[src/rtl/spk_pkg.sv]
// Shared constants and types for the speaker drive path (clock bit taps, frame width, sample type).
// The optional SPK_MUTE_EN macro is consumed by speaker_drive, not by this package.
package spk_pkg;

  localparam int unsigned FCNT_W       = 9;   // 512-cycle frame counter
  localparam int unsigned MCLK_BIT     = 1;   // clk/4
  localparam int unsigned SCK_BIT      = 3;   // clk/16
  localparam int unsigned LRCK_BIT     = 8;   // clk/512
  localparam int unsigned SLOT_W       = LRCK_BIT - SCK_BIT - 1;  // bit slots per channel (log2)
  localparam int unsigned SPK_SAMPLE_W = 16;

  typedef logic [SPK_SAMPLE_W-1:0] sample_t;

  // Last cycle of a frame: the only cycle in which a new sample is captured.
  function automatic logic frame_last(input logic [FCNT_W-1:0] fcnt);
    return &fcnt;
  endfunction

endpackage

[src/rtl/i2s_serializer.sv]
// I2S-style serializer: frame counter, DAC clocks, per-frame sample register and MSB-first data.
// Both channels of a frame carry the same captured sample.
module i2s_serializer
  import spk_pkg::*;
#(
  parameter int unsigned SAMPLE_W = SPK_SAMPLE_W
) (
  input  logic                clk,
  input  logic                rst_n,
  input  logic [SAMPLE_W-1:0] i_sample,
  output logic                o_mclk,
  output logic                o_sck,
  output logic                o_lrck,
  output logic                o_sdin
);

  localparam int unsigned IDX_W = $clog2(SAMPLE_W);

  logic [FCNT_W-1:0]   r_fcnt;
  logic [SAMPLE_W-1:0] r_sample;
  logic                r_mclk;
  logic                r_sck;
  logic                r_lrck;
  logic                r_sdin;

  logic [FCNT_W-1:0]   w_fcnt_nxt;
  logic                w_load;
  logic [SAMPLE_W-1:0] w_sample_nxt;
  logic [SLOT_W-1:0]   w_slot;
  logic [IDX_W-1:0]    w_bit_idx;
  logic                w_bit_start;

  assign w_fcnt_nxt   = r_fcnt + FCNT_W'(1);
  assign w_load       = frame_last(r_fcnt);
  assign w_sample_nxt = w_load ? i_sample : r_sample;
  assign w_slot       = w_fcnt_nxt[LRCK_BIT-1:SCK_BIT+1];
  assign w_bit_idx    = IDX_W'(SAMPLE_W - 1) - IDX_W'(w_slot);
  assign w_bit_start  = (w_fcnt_nxt[SCK_BIT:0] == '0);

  // Clock outputs track the next counter value so they equal the counter bits cycle-for-cycle.
  always_ff @(posedge clk or negedge rst_n) begin
    if (!rst_n) begin
      r_fcnt   <= '0;
      r_sample <= '0;
      r_mclk   <= 1'b0;
      r_sck    <= 1'b0;
      r_lrck   <= 1'b0;
      r_sdin   <= 1'b0;
    end else begin
      r_fcnt   <= w_fcnt_nxt;
      r_sample <= w_sample_nxt;
      r_mclk   <= w_fcnt_nxt[MCLK_BIT];
      r_sck    <= w_fcnt_nxt[SCK_BIT];
      r_lrck   <= w_fcnt_nxt[LRCK_BIT];
      if (w_bit_start) begin
        r_sdin <= w_sample_nxt[w_bit_idx];
      end
    end
  end

  assign o_mclk = r_mclk;
  assign o_sck  = r_sck;
  assign o_lrck = r_lrck;
  assign o_sdin = r_sdin;

endmodule

[src/rtl/speaker_drive.sv]
// Square-wave tone generator feeding an I2S DAC serializer.
// Optional macro SPK_MUTE_EN adds a mute input that zeroes the captured sample.
module speaker_drive
  import spk_pkg::*;
#(
  parameter int unsigned DIV_W    = 22,
  parameter int unsigned SAMPLE_W = SPK_SAMPLE_W
) (
  input  logic                clk,
  input  logic                rst_n,
  input  logic [SAMPLE_W-1:0] amplitude,
  input  logic [DIV_W-1:0]    note_div,
`ifdef SPK_MUTE_EN
  input  logic                mute,
`endif
  output logic                audio_mclk,
  output logic                audio_sck,
  output logic                audio_lrck,
  output logic                audio_sdin
);

  logic [DIV_W-1:0]    r_tone_cnt;
  logic                r_phase;

  logic                w_div_zero;
  logic [DIV_W-1:0]    w_div_last;
  logic                w_wrap;
  logic [SAMPLE_W-1:0] w_sample;

  assign w_div_zero = (note_div == '0);
  assign w_div_last = note_div - DIV_W'(1);
  // >= rather than == so a shrinking divider toggles at once instead of wrapping.
  assign w_wrap     = (r_tone_cnt >= w_div_last);

  // Half-period counter; toggles the tone phase each time it reaches the divider.
  always_ff @(posedge clk or negedge rst_n) begin
    if (!rst_n) begin
      r_tone_cnt <= '0;
      r_phase    <= 1'b0;
    end else if (w_div_zero) begin
      r_tone_cnt <= '0;
      r_phase    <= 1'b0;
    end else if (w_wrap) begin
      r_tone_cnt <= '0;
      r_phase    <= ~r_phase;
    end else begin
      r_tone_cnt <= r_tone_cnt + DIV_W'(1);
    end
  end

  // Signed square-wave sample presented to the serializer for frame-boundary capture.
  always_comb begin
    w_sample = '0;
    if (!w_div_zero) begin
      w_sample = r_phase ? amplitude : (~amplitude + SAMPLE_W'(1));
    end
`ifdef SPK_MUTE_EN
    if (mute) begin
      w_sample = '0;
    end
`endif
  end

  i2s_serializer #(
    .SAMPLE_W (SAMPLE_W)
  ) u_ser (
    .clk      (clk),
    .rst_n    (rst_n),
    .i_sample (w_sample),
    .o_mclk   (audio_mclk),
    .o_sck    (audio_sck),
    .o_lrck   (audio_lrck),
    .o_sdin   (audio_sdin)
  );

endmodule

[config.mk]
export PLATFORM = asap7
export DESIGN_NAME = speaker_drive
export DESIGN_NICKNAME = d
export VERILOG_FILES = /design/src/rtl/spk_pkg.sv /design/src/rtl/i2s_serializer.sv /design/src/rtl/speaker_drive.sv
export SDC_FILE = /design/constraint.sdc
export NUM_CORES = 1
export LEC_CHECK = 0
export BUFFER_PORTS_ARGS = -buffer_cell BUFx2_ASAP7_75t_R
export CELL_PAD_IN_SITES_DETAIL_PLACEMENT = 1
export CELL_PAD_IN_SITES_GLOBAL_PLACEMENT = 2
export CORE_AREA = 1.5 1.5 14.5 14.7
export CORNER = BC
export CTS_BUF_LIST = BUFx8_ASAP7_75t_R
export CTS_CLUSTER_SIZE = 25
export DETAILED_ROUTE_END_ITERATION = 10
export DIE_AREA = 0 0 16 16.2
export PLACE_DENSITY_LB_ADDON = 0.1
export SLEW_MARGIN = 30
export SYNTH_ARGS = -nofsm -noshare
export SYNTH_HDL_FRONTEND = slang
export SYNTH_SLANG_ARGS = --single-unit
[constraint.sdc]
# times in ps, capacitances in fF
create_clock -name clk -period 370 [get_ports clk]
set_input_delay 74 -clock clk [delete_from_list [all_inputs] [get_ports clk]]
set_output_delay 74 -clock clk [all_outputs]
set_load 0.5 [all_outputs]
==> flow_summary.ini, run 1 <==
[timing]
worstMarginPinSlew_ps = 163
worst_clock_skew_ps = 2.02
fin_crit_sh_pct = 93.1
rsz0062_at_grt = false
slew_headroom_pct = 49.0
max_freq_mhz = 2900
timing.final.crit_period_ps = 345
drv_slew = 0
setup_violations = 0
hold_viol = 0
layout_setup_ws_ps = 25.4

[worst_setup_path]
cp-start-kind = input port
r2r_start = u_ser.r_fcnt[0]
r2r_slack_ps = 48
r2r_end = u_ser.o_sdin
cp_max_fo = 16
startpoint = note_div[2]
r2r.worst_path.cells = 9
endpoint_kind = flip-flop
crit_end = r_tone_cnt[7]
crit_type = input port to flip-flop
arrival_ps = 368
critPathRequiredTime_ps = 393

[logic_synthesis]
synth_seq_cells = 49
ys_types = 47
syn_inst = 450
synth_area_um2 = 62.5
syn_avg_cell_area_um2 = 0.139
yosysSeqAreaShare_pct = 29.7
yosysWarnings = 1

[clock_network]
cts-buffers-inserted = 5
clock_path_buffers = 2
tritoncts = done
cts_max_level = 2
clk_pin_slew_worst_paths_ps = 13
cts_resized = 0
clk_latency_ps = 37
cts_sinks = 49
holdBufCountCts = 0
cts_setup_buffers = 0
root_buffer = BUFx8

[pwr]
peakVddDrop_mv = 2.25
p_per_area_nw_per_um2 = 8830
leakagePower_nw = 41.6

[floorplanning]
die_h_um = 16.2
row_count = 48
dieWidth_um = 16
core-area_um2 = 168
ios = 44
initial_utilization_pct = 37.2
die-area_um2 = 259

[final_layout]
multi_input_area_um2 = 40.0
fin_area_um2 = 71.6
syn_to_final_growth_pct = 14.6
num-nets-final = 586
fillCellCount = 1070
stdcell_count = 641
regArea_um2 = 18.6
antenna_cells = 0
drive_gt1_share_pct = 41.3

[detailed_routing]
vias = 4538
ant_nets = 0
wl_um = 1290
drc_errors = 0
initialDrtViolationCount = 77
firstDrtPassIters = 3
avgRoutedWirePerCell_um = 2.01
vias_per_cell = 7.08

[grt]
grt_pass1_vias = 4357
gr-total-overflow = 0
grt_max_degree = 50
grt_first_pass_wirelength_um = 2090
grt_usage_pct = 5.98

[outcome]
status = finished, final reports clean

[placed_design]
pre_cts_ws_ps = -12.9
io_buffer_count = 43
dp_cells = 634
placed_area_um2 = 70.5
globalplace.congestion = 0.548
hpwl_um = 1040

[min_path]
hold_path_startpoint = u_ser.r_sample[5]
hold_class = flip-flop to flip-flop
hold_depth = 1

[flow_run]
maxCapViolations = 0
==> Yosys cell counts, drive strengths merged <==
cell type	instances	area, um^2
DFFASRHQN	49	18.6
INV	32	1.40
XNOR2	32	5.15
BUF	29	2.61
NOR2	27	2.36
OR3	27	2.38
OA21	26	2.65
OAI21	23	2.68
OR2	21	1.87
NAND2	20	1.75
OR4	20	2.07
AND4	17	1.95
AO21	15	1.31
XOR2	13	2.08
AND2	12	1.05
AND3	12	1.08
OAI22	10	1.46
OR5	10	1.17
OA211	9	1.05
NOR3	6	0.962
AOI211	5	0.875
OA31	5	1.09
AO211	4	0.933
AO221	4	0.583
AO31	4	0.933
AO22	3	0.408
AO32	3	0.350
AND5	2	0.233
AOI221	2	0.408
NAND3	2	0.321
AO33	1	0.146
AOI21	1	0.117
FA	1	0.204
MAJ	1	0.131
OA22	1	0.146
TIEHI	1	0.0437
==> power breakdown <==
group          internal [W]  leakage, nW  switching (W)
sequential         0.000167         5.39      0.0000440
clock             0.0000753        0.978      0.0000675
combinational      0.000167         35.2       0.000112
==> worst max-delay path, cell delays in order <==
cell and delay (ps):
BUFx2 12, OR4x1 30, OR5x1 38, OR3x1 27, NOR2x1 13, FAx1 37
INVx1 13, OA21x2 17, AND3x4 22, NAND2x1 7, OA31x2 39, AND4x2 31
==> cell type report <==
class | instances | share of cell area (%)
Clock inverter | 1 | 0.122
Sequential cell | 49 | 25.9
Inverter | 32 | 1.95
Timing Repair Buffer | 69 | 7.79
Tap cell | 96 | 3.91
Multi-Input combinational cell | 339 | 55.8
Tie cell | 49 | 2.99
Clock buffer | 6 | 1.47
==> sequential cells by signal, indices dropped and copies added (netlist names) <==
name            count
u_ser.r_fcnt        9
r_phase             1
u_ser.r_sample     16
u_ser.o_sdin        1
r_tone_cnt         22
==> stage by stage <==
stage          hold WS, ps  power, W  TNS (ps)  util [%]
2_1_floorplan         36.9  0.000456      -213         -
3_3_place_gp          37.9  0.000492     -95.0      42.0
3_5_place_dp          38.2  0.000495      -171      42.0
4_1_cts               38.4  0.000638         0      42.7
5_1_grt               39.2  0.000654         0      42.7
6_report              38.4  0.000632         0      42.7
==> worst min path at each step <==
| stage | end | slack, ps |
|---|---|---|
| 3_5_place_dp | u_ser.r_sample[5] | 38 |
| 3_3_place_gp | u_ser.r_sample[5] | 38 |
| 4_1_cts | u_ser.r_sample[5] | 38 |
| 6_report | u_ser.r_sample[5] | 38 |
| 5_1_grt | u_ser.r_sample[5] | 39 |
| 2_1_floorplan | u_ser.r_sample[12] | 37 |
==> cells by family (layout without fill, tap and decap cells) <==
group | Yosys count | count (layout) | share of synthesized area [%]
AO/OA/AOI/OAI | 116 | 116 | 24.2
XOR/XNOR | 45 | 45 | 11.6
adder cells (fa/ha/maj) | 2 | 2 | 0.536
buffers and inverters | 61 | 108 | 6.41
AND/OR/NAND/NOR | 176 | 176 | 27.5
other | 1 | 49 | 0.0699
flip-flops | 49 | 49 | 29.7
==> placed cells by master, fill, tap and decap left out, drive strengths merged, types with 2 or more instances in the layout <==
cell	count
BUF	75
DFFASRHQN	49
TIEHI	49
INV	33
XNOR2	32
NOR2	27
OR3	27
OA21	26
OAI21	23
OR2	21
NAND2	20
OR4	20
AND4	17
AO21	15
XOR2	13
AND2	12
AND3	12
OR5	10
OAI22	10
OA211	9
NOR3	6
OA31	5
AOI211	5
AO211	4
AO221	4
AO31	4
AO32	3
AO22	3
AND5	2
AOI221	2
NAND3	2
==> layer usage <==
metal  part of all wire [%]  wire length, um  track usage [%]
M4                      3.7               48             1.07
M7                        0                0                0
M2                       39              509             12.5
M6                        0                0                0
M3                       53              684             13.3
M5                      3.9               50             1.86
(Power assumes the default switching activity.)
==> run 2, diff against run 1 <==
- PLACE_DENSITY: default -> 0.87
- PLACE_DENSITY_LB_ADDON: 0.1 -> default
==> run 2 against run 1 <==
Count of clock-buffer cells in the layout stayed put. Sequential power hardly changed. Utilization hardly changed. Via count is 1.3% lower. Flip-flop and latch count stayed put. Total power is 0.61% lower. Die area stayed put. Sequential share of layout area hardly changed. Final cell count is 0.16% higher. Clock power is 3% lower. Critical endpoint unchanged. Highest routed layer unchanged.
==> flow_summary.ini, run 2 (synthesis gave the netlist of run 1 again) <==
[min_path]
hold_class = flip-flop to flip-flop
hold_path_startpoint = u_ser.r_sample[9]
hold_depth = 1
min_to = u_ser.r_sample[9]

[detailed_routing]
initialDrtViolationCount = 97
wl_m3_um = 662
avgRoutedWirePerCell_um = 1.98
m2_length_um = 501
drc_errors = 0
vias_per_cell = 6.98
firstDrtPassIters = 4
wl_um = 1270
ant_nets = 0
wl_m4_um = 59
vias = 4479
highest_layer = M5

[final_layout]
fillCellCount = 1045
fin_area_um2 = 71.6
syn_to_final_growth_pct = 14.5
drive_gt1_share_pct = 41.2
mostFrequentLayoutCells = DFFASRHQNx1, TIEHIx1, BUFx2, INVx1, XNOR2x2
num-nets-final = 587
largest_register_ffs = 22
antenna_cells = 0
regArea_um2 = 18.6
multi_input_area_um2 = 40.0
regMostFlops = r_tone_cnt
reg_top3 = r_tone_cnt: 22 flops, u_ser.r_sample: 16 flops, u_ser.r_fcnt: 9 flops

[clock_network]
clock_path_buffers = 2
holdBufCountCts = 0
cts-buffers-inserted = 5
root_buffer = BUFx8
tritoncts = done
clk_latency_ps = 38
cts_sinks = 49
cts_setup_buffers = 0
cts_max_level = 2
cts_resized = 0
clk_pin_slew_worst_paths_ps = 13

[worst_setup_path]
r2r_start = r_tone_cnt[1]
worst_path_max_delay_cell = OA31x2
cp_num_buf_inv = 2
cp_max_fo = 16
path_cells = BUFx2 > OR4x1 > OR5x1 > OR3x1 > NOR2x1 > FAx1 > INVx1 > OA21x2 > AND3x4 > NAND2x1 > OA31x2 > AND4x2
cpPeakStageDelay_ps = 38
r2r_slack_ps = 56
cp-start-kind = input port
r2r_end = r_tone_cnt[21]
endpoint_kind = flip-flop
crit_type = input port to flip-flop
critPathTopFamily = simple AND/OR/NAND/NOR gates
arrival_ps = 366
r2r.worst_path.cells = 8
critPathRequiredTime_ps = 393

[timing]
timing.final.crit_period_ps = 342
worst_clock_skew_ps = 2.56
max_freq_mhz = 2920
hold_viol = 0
rsz0062_at_grt = false
slew_headroom_pct = 46.4
setup_violations = 0
worstMarginPinSlew_ps = 171
fin_tns_setup_ps = 0
drv_slew = 0
layout_setup_ws_ps = 27.6
fin_crit_sh_pct = 92.5

[pwr]
leakagePower_nw = 41.4
power_w = 0.000629
p_per_area_nw_per_um2 = 8780
p_sw_share_pct = 35.1
internal-power_w = 0.000408
peakVddDrop_mv = 2.42
power_frac_clock_pct = 21.9
seq_power_share_pct = 33.6
p_comb_share_pct = 44.5
p_sw_w = 0.000220

[floorplanning]
die-area_um2 = 259
ios = 44
row_count = 48
core-area_um2 = 168
die_h_um = 16.2
dieWidth_um = 16
initial_utilization_pct = 37.2

[grt]
grt_max_degree = 50
grt_usage_pct = 5.94
grt_first_pass_wirelength_um = 2100
grt_pass1_vias = 4438
gr-total-overflow = 0

[flow_run]
maxCapViolations = 0

[placed_design]
placed_area_um2 = 70.5
pre_cts_ws_ps = -9.35
io_buffer_count = 43
globalplace.congestion = 0.547
hpwl_um = 1020

[outcome]
status = finished, final reports clean
[run 2: cell count changes in the layout (fill, tap and decap cells not counted)]
cell    delta
BUFx6f     -2
BUFx3      +3
INVx4      -1
INVx1      +1
[run 2: routing by layer]
metal | global-route usage [%] | up-vias
M5 | 1.76 | 0
M1 | - | 1762
M3 | 12.8 | 141
M2 | 12.9 | 2545
M7 | 0 | -
M6 | 0 | 0
M4 | 1.16 | 31
[run 2: worst register-to-register path: cells and delay by family, from the launching register on]
kind | cells | stage delay, ps
DFF | 1 | 62
xor gates and xnor gates | 1 | 20
and+or+nand+nor | 7 | 217
[run 2: per-stage QoR]
step / hold slack, ps / util (%) / cells
floorplan: 36.9 / - / 498
global placement: 37.8 / 42.0 / 635
detailed placement: 38.3 / 42.0 / 635
CTS: 38.5 / 42.6 / 642
global route: 40.5 / 42.6 / 642
finish: 38.6 / 42.6 / 642
[run 2: how the worst max path moves through the flow]
stage	depth (start not counted)	to	slack, ps	start
2_1_floorplan	15	r_tone_cnt[8]	-19	note_div[5]
3_3_place_gp	12	r_tone_cnt[7]	-4	note_div[3]
3_5_place_dp	12	r_tone_cnt[7]	-9	note_div[3]
4_1_cts	12	r_tone_cnt[7]	29	note_div[3]
5_1_grt	12	r_tone_cnt[7]	20	note_div[3]
6_report	12	r_tone_cnt[7]	28	note_div[3]
[run 2: power groups by stage]
stage	logic, W	registers [W]	clock network (W)
4_1_cts	0.000281	0.000211	0.000140
2_1_floorplan	0.000272	0.000184	0
3_5_place_dp	0.000281	0.000214	0
6_report	0.000280	0.000211	0.000138
3_3_place_gp	0.000277	0.000213	0
5_1_grt	0.000291	0.000214	0.000145
[run 2: final cells by class]
| cell class | instances | share of cell area [%] |
|---|---|---|
| tie | 49 | 2.99 |
| sequential | 49 | 26.0 |
| timing repair buffer | 70 | 7.76 |
| multi-input combinational | 339 | 55.9 |
| inverter | 32 | 1.96 |
| tap | 96 | 3.91 |
| clock buffer | 6 | 1.47 |
| clock inverter | 1 | 0.0611 |
==> run 3, diff against run 2 <==
- CELL_PAD_IN_SITES_DETAIL_PLACEMENT: 1 -> default
- CELL_PAD_IN_SITES_GLOBAL_PLACEMENT: 2 -> default
- CORE_AREA: 1.5 1.5 14.5 14.7 -> 1.5 1.5 14.2 14.4
- DIE_AREA: 0 0 16 16.2 -> 0 0 15.7 15.9
- PLACE_DENSITY: 0.87 -> 0.68
==> run 3 against run 2 <==
Clock power up 3%. Register-to-register slack better by 2 ps. Critical path depth unchanged. Largest power group unchanged.
==> flow_summary.ini, run 3 (synthesis gave the netlist of run 1 again) <==
[outcome]
status = finished, final reports clean

[placed_design]
dp_cells = 632
io_buffer_count = 43
globalplace.congestion = 0.549
hpwl_um = 928

[worst_setup_path]
cpPeakStageDelay_ps = 44
worst_path_max_delay_cell = OR4x1
critPathTopFamily = simple AND/OR/NAND/NOR gates
endpoint_kind = flip-flop
arrival_ps = 378
cp_num_buf_inv = 2
cp_max_fo = 16
path_cells = BUFx2 > OR4x1 > OR5x1 > OR3x1 > NOR2x1 > FAx1 > INVx1 > OA21x2 > AND3x4 > NAND2x1 > OA31x2 > AND4x2
cp-start-kind = input port
crit_type = input port to flip-flop
cp.depth = 12
critPathRequiredTime_ps = 394
r2r.worst_path.cells = 9

[min_path]
hold_depth = 1
hold_class = flip-flop to flip-flop

[timing]
slew_headroom_pct = 47.0
timing.final.crit_period_ps = 355
max_freq_mhz = 2820
worstMarginPinSlew_ps = 170
fin_hold_ws_ps = 38.6
setup_violations = 0
hold_viol = 0
drv_slew = 0
fin_crit_sh_pct = 95.8
worst_clock_skew_ps = 3.14
rsz0062_at_grt = false

[detailed_routing]
initialDrtViolationCount = 94
avgRoutedWirePerCell_um = 1.82
drc_errors = 0
wl_um = 1160
vias_per_cell = 6.98
ant_nets = 0
firstDrtPassIters = 4
vias = 4470

[clock_network]
clock_path_buffers = 2
clk_latency_ps = 38
cts_max_level = 2
cts_setup_buffers = 0
holdBufCountCts = 0
cts-buffers-inserted = 5
root_buffer = BUFx8
cts_sinks = 49
clk_pin_slew_worst_paths_ps = 13
tritoncts = done
cts_resized = 0

[final_layout]
mostFrequentLayoutCells = DFFASRHQNx1, TIEHIx1, BUFx2, INVx1, XNOR2x2
reg_top3 = r_tone_cnt: 22 flops, u_ser.r_sample: 16 flops, u_ser.r_fcnt: 9 flops
num-nets-final = 586
drive_gt1_share_pct = 41.2
stdcell_count = 640
antenna_cells = 0
syn_to_final_growth_pct = 14.4
final_util_pct = 44.6
largest_register_ffs = 22
regMostFlops = r_tone_cnt

[flow_run]
maxCapViolations = 0

[pwr]
peakVddDrop_mv = 2.88
leakagePower_nw = 41.5
p_per_area_nw_per_um2 = 8770

[grt]
gr-total-overflow = 0
grt_max_degree = 50
grt_pass1_vias = 4319
grt_usage_pct = 5.77
grt_first_pass_wirelength_um = 1960

[floorplanning]
core-area_um2 = 160
row_count = 47
die-area_um2 = 250
ios = 44
dieWidth_um = 15.7
initial_utilization_pct = 39.0
die_h_um = 15.9
[run 3: cell types whose count changed in the layout (fill, tap and decap cells not counted)]
cell,before,now
BUFx6f,1,2
INVx3,0,1
BUFx3,26,24
[run 3: routing by layer]
layer	part of all wire [%]	GRT usage, %	wire length (um)	up-vias
M3	52	12.6	605	193
M6	0	0	0	0
M4	6.7	1.48	78	29
M1	-	-	-	1760
M2	38	12.2	443	2488
M7	0	0	0	-
M5	3.0	1.44	35	0
[run 3: area by class of cell]
cell class              count  area [um^2]
multi-input cells         339         40.0
inverters                  32         1.40
tie cells                  49         2.14
clock buffers               6         1.05
well taps                  94         2.74
flip-flops and latches     49         18.6
repair buffers             69         5.53
fillers                   776         88.8
clock inverters             2        0.117
[run 3: final timing paths]
| check | start | endpoint | slack (ps) |
|---|---|---|---|
| setup / recovery | note_div[7] | r_tone_cnt[7] | 15 |
| hold / removal | u_ser.r_sample[7] | u_ser.r_sample[7] | 39 |
| setup reg to reg | u_ser.r_fcnt[0] | u_ser.o_sdin | 58 |
| hold reg to reg | u_ser.r_sample[7] | u_ser.r_sample[7] | 39 |
| max in group asynchronous | rst_n | r_phase | 268 |
| min in group asynchronous | rst_n | u_ser.r_fcnt[4] | 65 |
[run 3: stage by stage]
step	instance area, um^2	TNS (ps)	power (W)	setup slack, ps
2_1_floorplan	64.9	-213	0.000456	-18.6
3_3_place_gp	70.4	-293	0.000485	-17.7
3_5_place_dp	70.4	-364	0.000490	-20.5
4_1_cts	71.6	0	0.000630	18.2
5_1_grt	71.6	0	0.000650	6.67
6_report	71.6	0	0.000628	15.4
[run 3: worst register-to-register path, stage by stage, from the launching register on]
cell and delay (ps):
DFFASRHQNx1 56, OR4x1 43, OR4x1 40, NOR3x1 27
BUFx6f 26, NOR2x1 27, OR4x1 27, OA211x2 26
OA211x2 23, AO211x2 16
[run 3: report_power, final]
part	total (W)	switching, W	internal, W
clock	0.000142	0.0000665	0.0000755
combinational	0.000271	0.000106	0.000165
sequential	0.000215	0.0000478	0.000167
total	0.000628	0.000221	0.000407
